### config.mk
export PLATFORM = asap7
export DESIGN_NAME = imm_decode_pipe_flat
export DESIGN_NICKNAME = d
export VERILOG_FILES = /design/src/rtl/imm_decode_pipe_if.sv /design/src/rtl/imm_decode_pipe.sv /design/src/flat_wrapper.sv
export SDC_FILE = /design/constraint.sdc
export NUM_CORES = 1
export LEC_CHECK = 0
export BUFFER_PORTS_ARGS = -buffer_cell BUFx2_ASAP7_75t_R
export CAP_MARGIN = 20
export CORE_ASPECT_RATIO = 0.9
export CORE_MARGIN = 0.5
export CORE_UTILIZATION = 53
export CORNER = WC
export DETAILED_ROUTE_END_ITERATION = 12
export PLACE_DENSITY = 0.89
export SLEW_MARGIN = 20
export SYNTH_ARGS = -nofsm -noshare
export SYNTH_HDL_FRONTEND = slang
export SYNTH_SLANG_ARGS = --single-unit
### constraint.sdc
# times in ps, capacitances in fF
create_clock -name clk_i -period 1570 [get_ports clk_i]
set_clock_uncertainty 15 [all_clocks]
set_input_delay 157 -clock clk_i [delete_from_list [all_inputs] [get_ports clk_i]]
set_output_delay 157 -clock clk_i [all_outputs]
set_load 1 [all_outputs]
### src/rtl/imm_decode_pipe_if.sv
// imm_decode_pipe_if: instruction-in / immediate-out valid-ready bundle for imm_decode_pipe
interface imm_decode_pipe_if #(
  parameter int XLEN = 32
);
  logic            in_valid_i;
  logic            in_ready_o;
  logic [31:0]     in_instr_i;
  logic [XLEN-1:0] in_pc_i;
  logic            out_valid_o;
  logic            out_ready_i;
  logic [XLEN-1:0] out_imm_o;
  logic [2:0]      out_fmt_o;
  logic            out_illegal_o;
  logic [31:0]     out_instr_o;
  logic [XLEN-1:0] out_pc_o;
  modport master (
    output in_valid_i, in_instr_i, in_pc_i, out_ready_i,
    input  in_ready_o, out_valid_o, out_imm_o, out_fmt_o, out_illegal_o, out_instr_o, out_pc_o
  );
  modport slave (
    input  in_valid_i, in_instr_i, in_pc_i, out_ready_i,
    output in_ready_o, out_valid_o, out_imm_o, out_fmt_o, out_illegal_o, out_instr_o, out_pc_o
  );
endinterface

### src/rtl/imm_decode_pipe.sv
// imm_decode_pipe: RV32I/RV64I immediate decoder with a 2-entry skid buffer or single output stage
module imm_decode_pipe #(
  parameter int XLEN     = 32,
  parameter bit BUFFERED = 1
) (
  input logic clk_i,
  input logic rst_i,
  input logic flush_i,
  imm_decode_pipe_if.slave io
);
  localparam logic [2:0] FMT_NONE = 3'd0, FMT_I = 3'd1, FMT_S = 3'd2, FMT_B = 3'd3, FMT_U = 3'd4, FMT_J = 3'd5;
  typedef struct packed {
    logic [XLEN-1:0] imm;
    logic [2:0]      fmt;
    logic            illegal;
    logic [31:0]     instr;
    logic [XLEN-1:0] pc;
  } entry_t;
  entry_t mem_q [2];
  entry_t mem_d [2];
  entry_t dec;
  logic [1:0] count_q, count_d;
  logic head_q, head_d, wr_idx, push, pop;
  logic [31:0] ins;
  logic signed [31:0] imm32;
  assign ins = io.in_instr_i;
  // decode to a sign-extended 32-bit value first; the signed cast widens it for RV64
  always_comb begin
    imm32 = '0;
    dec = '0;
    dec.instr = ins;
    dec.pc = io.in_pc_i;
    case (ins[6:0])
      7'b0010011, 7'b0000011, 7'b1100111, 7'b0001111, 7'b1110011: begin
        dec.fmt = FMT_I;
        imm32 = {{20{ins[31]}}, ins[31:20]};
      end
      7'b0011011: begin
        dec.fmt = XLEN == 64 ? FMT_I : FMT_NONE;
        dec.illegal = XLEN != 64;
        imm32 = XLEN == 64 ? {{20{ins[31]}}, ins[31:20]} : '0;
      end
      7'b0100011: begin
        dec.fmt = FMT_S;
        imm32 = {{20{ins[31]}}, ins[31:25], ins[11:7]};
      end
      7'b1100011: begin
        dec.fmt = FMT_B;
        imm32 = {{20{ins[31]}}, ins[7], ins[30:25], ins[11:8], 1'b0};
      end
      7'b0110111, 7'b0010111: begin
        dec.fmt = FMT_U;
        imm32 = {ins[31:12], 12'b0};
      end
      7'b1101111: begin
        dec.fmt = FMT_J;
        imm32 = {{12{ins[31]}}, ins[19:12], ins[20], ins[30:21], 1'b0};
      end
      7'b0110011: dec.illegal = 1'b0;
      7'b0111011: dec.illegal = XLEN != 64;
      default:    dec.illegal = 1'b1;
    endcase
    dec.imm = XLEN'(imm32);
  end
  // unbuffered mode keeps head and write slot pinned at entry 0
  always_comb begin
    push = io.in_valid_i && io.in_ready_o && !flush_i;
    pop = io.out_valid_o && io.out_ready_i && !flush_i;
    wr_idx = BUFFERED ? head_q ^ count_q[0] : 1'b0;
    mem_d = mem_q;
    if (push) mem_d[wr_idx] = dec;
    head_d = BUFFERED && pop ? !head_q : head_q;
    count_d = flush_i ? 2'd0 : count_q + 2'(push) - 2'(pop);
  end
  always_ff @(posedge clk_i or posedge rst_i) begin
    if (rst_i) begin
      mem_q <= '{default: '0};
      count_q <= '0;
      head_q <= 1'b0;
    end else begin
      mem_q <= mem_d;
      count_q <= count_d;
      head_q <= head_d;
    end
  end
  assign io.in_ready_o = !rst_i && (BUFFERED ? !count_q[1] : (count_q == 2'd0 || io.out_ready_i));
  assign io.out_valid_o = count_q != 2'd0;
  assign io.out_imm_o = mem_q[head_q].imm;
  assign io.out_fmt_o = mem_q[head_q].fmt;
  assign io.out_illegal_o = mem_q[head_q].illegal;
  assign io.out_instr_o = mem_q[head_q].instr;
  assign io.out_pc_o = mem_q[head_q].pc;
endmodule
### src/flat_wrapper.sv
// flat-port wrapper written by rule: the top's interface ports become plain ports
module imm_decode_pipe_flat 
#(
  parameter int XLEN     = 32,
  parameter bit BUFFERED = 1
)
  (clk_i, rst_i, flush_i, io_in_valid_i, io_in_instr_i, io_in_pc_i, io_out_ready_i, io_in_ready_o, io_out_valid_o, io_out_imm_o, io_out_fmt_o, io_out_illegal_o, io_out_instr_o, io_out_pc_o);
  imm_decode_pipe_if #(.XLEN(XLEN)) io_i ();
  input logic clk_i;
  input logic rst_i;
  input logic flush_i;
  input wire logic [$bits(io_i.in_valid_i)-1:0] io_in_valid_i;
  input wire logic [$bits(io_i.in_instr_i)-1:0] io_in_instr_i;
  input wire logic [$bits(io_i.in_pc_i)-1:0] io_in_pc_i;
  input wire logic [$bits(io_i.out_ready_i)-1:0] io_out_ready_i;
  output wire logic [$bits(io_i.in_ready_o)-1:0] io_in_ready_o;
  output wire logic [$bits(io_i.out_valid_o)-1:0] io_out_valid_o;
  output wire logic [$bits(io_i.out_imm_o)-1:0] io_out_imm_o;
  output wire logic [$bits(io_i.out_fmt_o)-1:0] io_out_fmt_o;
  output wire logic [$bits(io_i.out_illegal_o)-1:0] io_out_illegal_o;
  output wire logic [$bits(io_i.out_instr_o)-1:0] io_out_instr_o;
  output wire logic [$bits(io_i.out_pc_o)-1:0] io_out_pc_o;
  assign io_i.in_valid_i = io_in_valid_i;
  assign io_i.in_instr_i = io_in_instr_i;
  assign io_i.in_pc_i = io_in_pc_i;
  assign io_i.out_ready_i = io_out_ready_i;
  assign io_in_ready_o = io_i.in_ready_o;
  assign io_out_valid_o = io_i.out_valid_o;
  assign io_out_imm_o = io_i.out_imm_o;
  assign io_out_fmt_o = io_i.out_fmt_o;
  assign io_out_illegal_o = io_i.out_illegal_o;
  assign io_out_instr_o = io_i.out_instr_o;
  assign io_out_pc_o = io_i.out_pc_o;
  imm_decode_pipe #(.XLEN(XLEN), .BUFFERED(BUFFERED)) u_core (.clk_i(clk_i), .rst_i(rst_i), .flush_i(flush_i), .io(io_i));
endmodule
### Word-level counts from Yosys, hierarchy flattened

Cells that the tools add are included.

| word-level totals | value |
|---|---|
| register bits | 203 |
| latch bits | 0 |
| RAM bits | 0 |
| ROM bits | 0 |
| output and inout port bits | 102 |
| logic and storage cells | 55 |
| memories | 0 |

| operators by class | value |
|---|---|
| add/subtract/negate cells | 2 |
| $mul | 0 |
| div/mod/pow operators | 0 |
| order comparisons | 3 |
| equality and inequality tests | 11 |
| shift-type cells | 0 |
| mux-type cells | 10 |
| bitwise gates (word level) | 3 |
| reduce and logical (&&, ||, !) cells | 14 |

Operators by type and width:

| cell | number |
|---|---|
| $mux 100 | 4 |
| $bwmux 200 | 1 |
| $pmux 32 s5 | 1 |
| $demux 100 s1 | 1 |
| $eq 7x7->1 const B | 4 |
| $eq 7x6->1 const B | 3 |
| $pmux 3 s5 | 1 |
| $eq 7x5->1 const B | 2 |
| $reduce_or 11->1 | 1 |
| $eq 7x2->1 const B | 1 |
| $eq 7x4->1 const B | 1 |
| $logic_and 1x1->1 | 6 |
| $reduce_or 5->1 | 1 |
| $ge 2x2->1 const B | 2 |
| $logic_not 1->1 | 4 |
| $not 1->2 | 2 |
| $add 2x1->2 | 1 |
| $lt 2x1->1 const B | 1 |
| $mux 2 | 1 |
| $reduce_bool 2->1 | 1 |
| $reduce_or 2->1 | 1 |
| $sub 2x1->2 | 1 |
| $mux 1 | 1 |
| $xor 1x1->1 | 1 |

### Logic depth before layout (Yosys ltp)

Gate-level depths: netlist of run 1.

| logic depth | value |
|---|---|
| word-level depth | 7 |
| gate-level depth with buffers | 8 |
| depth with buffers taken out | 5 |

### Worst setup path before layout of run 1

No wires, ideal clock.

| timing | value |
|---|---|
| kind | input to register |
| start | in rst_i |
| end | reg u_core.mem_q[188] in the netlist's numbering |
| arrival time | 1,532.7 ps |
| data required time | 1,519.3 ps |
| slack | -13.5 ps |
| cell stages on the path | 6 |
| path buffers | 1 |
| path through | INVx1 -> AND5x2 -> AND2x2 -> AND3x1 -> BUFx2 -> AO221x1 |

| between the ends | value |
|---|---|
| word-level cells in the longest chain between the ends | 4 |

RTL lines:

| what | line | source |
|---|---|---|
| start, declared | flat_wrapper.sv:10 | `input logic rst_i;` |
| $logic_not 1->1 (no source line) | -- |  |
| $logic_and 1x1->1 | imm_decode_pipe.sv:86 | `assign io.in_ready_o = !rst_i && (BUFFERED ? !count_q[1] : (count_q == 2'd0 \|\| io.out_ready_i));` |
| $logic_and 1x1->1 (2 in a row) | imm_decode_pipe.sv:67 | `push = io.in_valid_i && io.in_ready_o && !flush_i;` |
| end signal, assigned | imm_decode_pipe.sv:81 | `mem_q <= mem_d;` |
| end, declared | imm_decode_pipe.sv:19 | `entry_t mem_q [2];` |

No other way between the ends.
A chain may end at the register's enable or synchronous reset.

### Worst setup path after layout of run 1

| timing | value |
|---|---|
| start | reg u_core.head_q |
| end | out io_out_illegal_o |

| between the ends | value |
|---|---|
| word-level cells in the longest chain between the ends | 4 |

RTL lines:

| what | line | source |
|---|---|---|
| start, declared | imm_decode_pipe.sv:23 | `logic head_q, head_d, wr_idx, push, pop;` |
| start signal, assigned | imm_decode_pipe.sv:79 | `head_q <= 1'b0;` |
| start signal, assigned | imm_decode_pipe.sv:83 | `head_q <= head_d;` |
| $not 1->2 (not written as such) | imm_decode_pipe.sv:90 | `assign io.out_illegal_o = mem_q[head_q].illegal;` |
| $mux 100 (3 in a row) | -- |  |
| end, declared | flat_wrapper.sv:20 | `output wire logic [$bits(io_i.out_illegal_o)-1:0] io_out_illegal_o;` |

No other way between the ends. The select of a mux whose other input is x is not followed.

==> run_results.csv, run 1 <==
group,metric,value,unit
critical_path,cp-end-kind,"output port",
critical_path,startpoint_type,"flop",
floorplanning,die_h,17.2,um
placed_design,routabilityCongestion,0.542,
route,drcViolationCount,0,
cells_and_area,final.fill_count,1391,
clock_tree,clockBufferDepth,3,
grt,grt_pass1_wl,4860,um
clock_tree,cts_buffers,26,
grt,grt_max_degree,106,
clock_tree,clock_sinks,203,
power,p_total,584,uW
cells_and_area,fin_cells,1533,
power,vdd_drop_max,1.13,mV
sta,hold_violations,0,
cells_and_area,final_common_cell,"OA21x2",
clock_tree,cts_resized,0,
sta,slew_violations,0,
floorplanning,rows,59,
synthesis,synth_area,154,sq um
route,num_vias,11000,
clock_tree,clk_pin_slew,24,ps
clock_tree,insertion_delay,143,ps
sta,tightest_slew,247,ps
floorplanning,die-area,326,sq um
sta,fin_crit_sh,0.535,
sta,fmax,1.19,GHz
cells_and_area,multi_input_area,65.3,sq um
synthesis,seq_area_frac_synth,0.499,
clock_tree,cts-htree-levels,1,
floorplanning,io_pins,171,
synthesis,synthesis.instances,1060,
critical_path,critPathKind,"flop to output port",
flow_run,cap_violations,0,
placed_design,dpl.hpwl,1990,um
sta,setup_viol,0,
synthesis,ys_ff_latch,203,
floorplanning,initial_core_util,0.540,
cells_and_area,drive_gt1_frac,0.403,
cells_and_area,mostFrequentLayoutCells,"OA21x2, DFFASRHQNx1, TIEHIx1",
synthesis,avgSynthCellArea,0.146,sq um
route,dr.pass1.iters,4,
route,drt_wl_total,3050,um
sta,grt_setup_unrepaired,"no",
placed_design,portBuffers,170,
synthesis,synth_cell_types,30,
sta,timing.hold.ws,21.0,ps
clock_tree,postCtsSetupBuffers,0,
run_status,outcome,"complete, no violations",
cells_and_area,finalCoreUtilization,0.641,
floorplanning,fp.dieW,19.0,um
route,postRouteAntennaNets,0,
clock_tree,cts_hold_buf,0,
critical_path,critPathArrivalTime,668,ps
route,wl_per_cell,1.99,um
sta,fin_tns_setup,0,ps
power,leakage,1.76,uW
critical_path,crit_fanout,74,
sta,slew_headroom,0.230,
clock_tree,tritoncts,"done",
grt,grt_pass1_vias,10000,
route,routed_via_density,7.17,
floorplanning,core,286,sq um
route,drtIter0Drc,347,
power,pwr_density_cell,3190,nW/um^2
cells_and_area,area_growth,18.6,%
critical_path,required,1398,ps
cells_and_area,regArea,77.0,sq um
synthesis,yosysWarnings,1,
placed_design,numPlacedInstances,1481,
worst_hold_path,hold_class,"primary input to async pin",
cells_and_area,num_antenna_cells,0,
grt,gr-total-overflow,0,
grt,grt_util_all_layers,0.111,
cells_and_area,fin_nets,1468,
clock_tree,clockRootBuffer,"BUFx4",
sta,period_needed,840,ps
## where the power goes
group          switching, uW  internal (uW)  total (uW)
clock                   41.2           56.5        97.8
sequential              31.0            190         222
combinational            113            150         264
## metal layers
| layer | routed length, um | track usage | vias to the layer above |
|---|---|---|---|
| M6 | 0 | 0 | 0 |
| M5 | 97 | 0.0222 | 0 |
| M3 | 1470 | 0.219 | 894 |
| M2 | 1030 | 0.277 | 6021 |
| M7 | 0 | 0 | - |
| M1 | - | - | 3941 |
| M4 | 446 | 0.0298 | 134 |
## state kept, by name, indices dropped and copies added, names as in the netlist
register,flops
u_core.mem_q,200
u_core.count_q,2
u_core.head_q,1
## synth_stat cells
cell,instances,area (sq um)
OR2x2,59,5.16
BUFx4f,5,0.583
AO21x1,14,1.22
AOI21x1,18,2.10
OA21x2,240,24.5
XNOR2x2,2,0.321
AO221x1,33,4.81
NOR2x1,7,0.612
BUFx3,10,0.875
TIEHIx1,1,0.0437
OAI22x1,6,0.875
AOI22x1,16,2.33
AND3x1,18,1.57
BUFx2,64,4.67
OA211x2,1,0.117
OR5x1,2,0.233
AND2x2,29,2.54
OR3x1,2,0.175
BUFx6f,3,0.437
INVx1,125,5.47
XNOR2x1,2,0.350
AND5x2,2,0.583
AND5x1,1,0.117
DFFASRHQNx1,203,77.0
AO32x1,8,0.933
NAND2x1,183,16.0
OAI21x1,1,0.117
XOR2x1,1,0.175
AND4x1,3,0.306
OA22x2,1,0.146
## worst paths after layout
path                                                   start                             to  slack, ps  depth (start not counted)
worst max register to register   u_core.count_q[0]$_DFF_PP0_  u_core.mem_q[199]$_DFFE_PP0P_        886                          8
max in group asynchronous                              rst_i    u_core.mem_q[6]$_DFFE_PP0P_       1251                          6
worst max-delay path               u_core.head_q$_DFFE_PP0P_               io_out_illegal_o        730                          7
worst min-delay path                                   rst_i  u_core.mem_q[117]$_DFFE_PP0P_         21                          2
worst min register to register  u_core.mem_q[85]$_DFFE_PP0P_   u_core.mem_q[85]$_DFFE_PP0P_         69                          1
min in group clk_i                            io_in_pc_i[13]  u_core.mem_q[113]$_DFFE_PP0P_         35                          2
## stage by stage
step                cell area (sq um)  setup WS [ps]
finish                            183            730
global route                      183            709
CTS                               180            747
detailed placement                174            859
global placement                  174            859
floorplan                         163            556
## kinds of logic after synthesis
| logic type | synth area share |
|---|---|
| AOI/OAI and AO/OA | 0.241 |
| and+or+nand+nor | 0.177 |
| buffers and inverters | 0.0779 |
| DFF | 0.499 |
| xor gates and xnor gates | 0.00548 |
| other | 0.000283 |
## layout make-up
class / instances / area share
Sequential cell: 203 / 0.420
Multi-Input combinational cell: 649 / 0.357
Timing Repair Buffer: 191 / 0.0915
Tie cell: 203 / 0.0485
Clock buffer: 43 / 0.0335
Inverter: 125 / 0.0303
Tap cell: 118 / 0.0188
Clock inverter: 1 / 0.000478
## critical path, cell delays in order (launching register included)
cell         delay, ps
DFFASRHQNx1        107
BUFx6f              45
BUFx24              48
BUFx24              58
BUFx5              106
NAND2x1             50
OA21x2              41
BUFx2               30
(Power assumes the default switching activity.)
==> run 2: changes to the inputs <==
ABC_AREA = 1   (was default)
CORE_UTILIZATION = 59   (was 53)
PLACE_DENSITY = 0.93   (was 0.89)
clock period = 860 ps   (was 1570 ps; I/O delays follow)
==> run 2 against run 1 <==
Compared with the run above: non-clock buffer count is 136 higher; synthesized cell count is 7.3% higher; clock power is 81% higher; sequential share of layout area is 2.6 points lower; global-route usage is 3.1 points higher; area after synthesis is 3.8% higher; sequential cell count stayed put; final cell count is 13% higher; routed wire length is 19% higher; via count is 10% higher; largest power group unchanged.
==> run_results.csv, run 2 <==
group,metric,value,unit
route,num_vias,12100,
critical_path,crit_cells,5,
critical_path,cp-end-kind,"output port",
synthesis,avgSynthCellArea,0.141,sq um
route,wl_m4,553,um
cells_and_area,largest_reg_flops,200,
power,swShare,0.351,
cells_and_area,fin_nets,1676,
grt,grt_util_all_layers,0.142,
synthesis,synth_comb_area_leader,"compound AO/OA/AOI/OAI gates",
route,wl_per_cell,2.09,um
route,routed_via_density,6.97,
critical_path,startpoint_type,"flop",
critical_path,cp_slowest_cell,"BUFx6f",
floorplanning,io_pins,171,
cells_and_area,mostFrequentLayoutCells,"BUFx2, NOR2x1, DFFASRHQNx1, TIEHIx1, AO21x1",
placed_design,portBuffers,170,
clock_tree,clock_sinks,203,
worst_hold_path,hp-start,"io_in_instr_i[25]",
floorplanning,die-area,305,sq um
grt,grt_max_degree,96,
synthesis,synth_fa_ha_area_frac,0,
floorplanning,core,266,sq um
sta,fin_crit_sh,0.877,
power,p_int,745,uW
route,drcViolationCount,0,
floorplanning,rows,57,
synthesis,synth_area_leaders,"DFFASRHQNx1, NOR2x1, AO21x1",
critical_path,critPathKind,"flop to output port",
grt,grt_pass1_vias,11400,
sta,slew_headroom,0.240,
cells_and_area,final_common_cell,"BUFx2",
flow_run,cap_violations,0,
sta,period_needed,755,ps
worst_hold_path,hold_end,"u_core.mem_q[173]$_DFFE_PP0P_",
synthesis,synth_top_cell_area_share,0.480,
synthesis,yosysTopAreaCell,"DFFASRHQNx1",
sta,timing.hold.ws,5.67,ps
run_status,outcome,"complete, no violations",
route,dr.pass1.iters,4,
synthesis,seq_area_frac_synth,0.480,
cells_and_area,finalCoreUtilization,0.735,
cells_and_area,largest_registers,"u_core.mem_q: 200 flops, u_core.count_q: 2 flops, u_core.head_q: 1 flops",
grt,gr-total-overflow,0,
power,clkPwrFrac,0.154,
critical_path,crit_path_max_incr_delay,130,ps
synthesis,yosysWarnings,1,
route,wl_m3,1880,um
clock_tree,cts_buffers,25,
synthesis,synth-async-reset-ratio,1.00,
clock_tree,insertion_delay,142,ps
power,p_total,1150,uW
route,wl_m2,1060,um
critical_path,crit_fanout,81,
sta,slew_violations,0,
synthesis,synth-simple-area-share,0.207,
synthesis,synth_cell_types,29,
power,seqPwrFrac,0.380,
route,drtIter0Drc,307,
floorplanning,die_h,16.6,um
cells_and_area,num_antenna_cells,0,
clock_tree,cts-htree-levels,1,
clock_tree,clk_pin_slew,23,ps
cells_and_area,area_growth,22.0,%
route,drt_wl_total,3630,um
critical_path,r2r_cells,7,
sta,tightest_slew,243,ps
placed_design,routabilityCongestion,0.549,
sta,setup_viol,0,
cells_and_area,drive_gt1_frac,0.292,
critical_path,critPathArrivalTime,654,ps
critical_path,path_cells,"BUFx5 -> BUFx6f -> NOR2x1 -> AO21x1 -> BUFx2",
synthesis,synth_area,160,sq um
sta,grt_setup_unrepaired,"no",
clock_tree,cts_resized,0,
sta,fmax,1.33,GHz
synthesis,synth_ff_type,"DFFASRHQNx1",
synthesis,synth_most_common_cell,"NOR2x1",
cells_and_area,largest-register,"u_core.mem_q",
route,postRouteAntennaNets,0,
synthesis,synthXorXnorAreaFrac,0.00300,
worst_hold_path,holdPathStages,4,
critical_path,regToRegStartpoint,"u_core.count_q[0]$_DFF_PP0_",
clock_tree,clockBufferDepth,3,
clock_tree,tritoncts,"done",
critical_path,worst-path-buf-inv,3,
critical_path,required,759,ps
power,combPwrFrac,0.466,
power,leakage,1.84,uW
synthesis,ys_ff_latch,203,
power,pwr_density_cell,5890,nW/um^2
grt,grt_pass1_wl,5690,um
floorplanning,fp.dieW,18.4,um
placed_design,dpl.hpwl,2240,um
critical_path,reg2reg_to,"u_core.mem_q[5]$_DFFE_PP0P_",
sta,fin_tns_setup,0,ps
sta,hold_violations,0,
critical_path,cp_top_family,"buffers and inverters",
power,power.switching,404,uW
worst_hold_path,hold_class,"primary input to flop",
synthesis,synthTopCellsByCount,"NOR2x1, DFFASRHQNx1, AO21x1",
synthesis,synthesis.instances,1137,
critical_path,r2r_setup_slack,242,ps
clock_tree,clockRootBuffer,"BUFx4",
power,vdd_drop_max,2.29,mV
synthesis,synth_compound_area_frac,0.220,
floorplanning,initial_core_util,0.602,
[run 2: changes by cell type in the layout (fill, tap and decap cells not counted), sizes merged, moves of 59 or more]
cell   delta
OA21    -239
AO21    +228
NOR2    +202
NAND2   -145
BUF     +135
AOI21    +70
OR2      -59
[run 2: area by class of cell]
| type | count | area [sq um] |
|---|---|---|
| clock inverters | 2 | 0.146 |
| tie cells | 203 | 8.88 |
| well taps | 114 | 3.32 |
| multi-input cells | 725 | 69.0 |
| clock buffers | 42 | 6.01 |
| repair buffers | 327 | 25.5 |
| flip-flops and latches | 203 | 77.0 |
| fillers | 1162 | 70.5 |
| inverters | 122 | 5.63 |
[run 2: what timing repair did]
| item | in CTS | in global routing |
|---|---|---|
| hold buffers | 117 | 18 |
| setup buffers | 0 | 0 |
| hold endpoints to repair | 204 | 18 |
[run 2: metal layers]
layer  track usage  part of all wire  vias to the layer above
M4          0.0371              0.15                      171
M5          0.0308             0.036                        0
M1               -                 -                     4389
M6               0                 0                        0
M2           0.325              0.29                     6447
M3           0.304              0.52                     1110
M7               0                 0                        -
[run 2: cell families after synthesis]
group,Yosys count
flip-flops,203
other,1
XOR/XNOR,3
AO/OA/AOI/OAI,357
AND/OR/NAND/NOR,365
buffers and inverters,208
[run 2: worst max path at each step]
stage	startpoint	endpoint	slack, ps
6_report	u_core.head_q$_DFFE_PP0P_	io_out_pc_o[21]	105
5_1_grt	u_core.head_q$_DFFE_PP0P_	io_out_pc_o[21]	76
4_1_cts	u_core.head_q$_DFFE_PP0P_	io_out_pc_o[21]	127
3_5_place_dp	rst_i	u_core.mem_q[170]$_DFFE_PP0P_	183
3_3_place_gp	rst_i	u_core.mem_q[168]$_DFFE_PP0P_	192
2_1_floorplan	rst_i	u_core.mem_q[65]$_DFFE_PP0P_	81
[run 2: power groups by stage]
stage / registers [uW] / clock network [uW] / logic, uW
after floorplan: 433 / 0 / 401
after global placement: 437 / 0 / 509
after detailed placement: 440 / 0 / 517
after CTS: 436 / 177 / 526
after global routing: 443 / 185 / 562
final: 438 / 177 / 536
[run 2: tightest hold or removal path, delay by kind of cell]
family	cells	cell delay (ps)
buffers and inverters	2	62
AO/OA/AOI/OAI	2	37
[run 2: stage by stage]
stage | worst slack, ps | instances | cell area (sq um)
2_1_floorplan | 81.3 | 1339 | 169
3_3_place_gp | 192 | 1553 | 178
3_5_place_dp | 183 | 1553 | 178
4_1_cts | 127 | 1714 | 192
5_1_grt | 75.6 | 1738 | 195
6_report | 105 | 1738 | 195
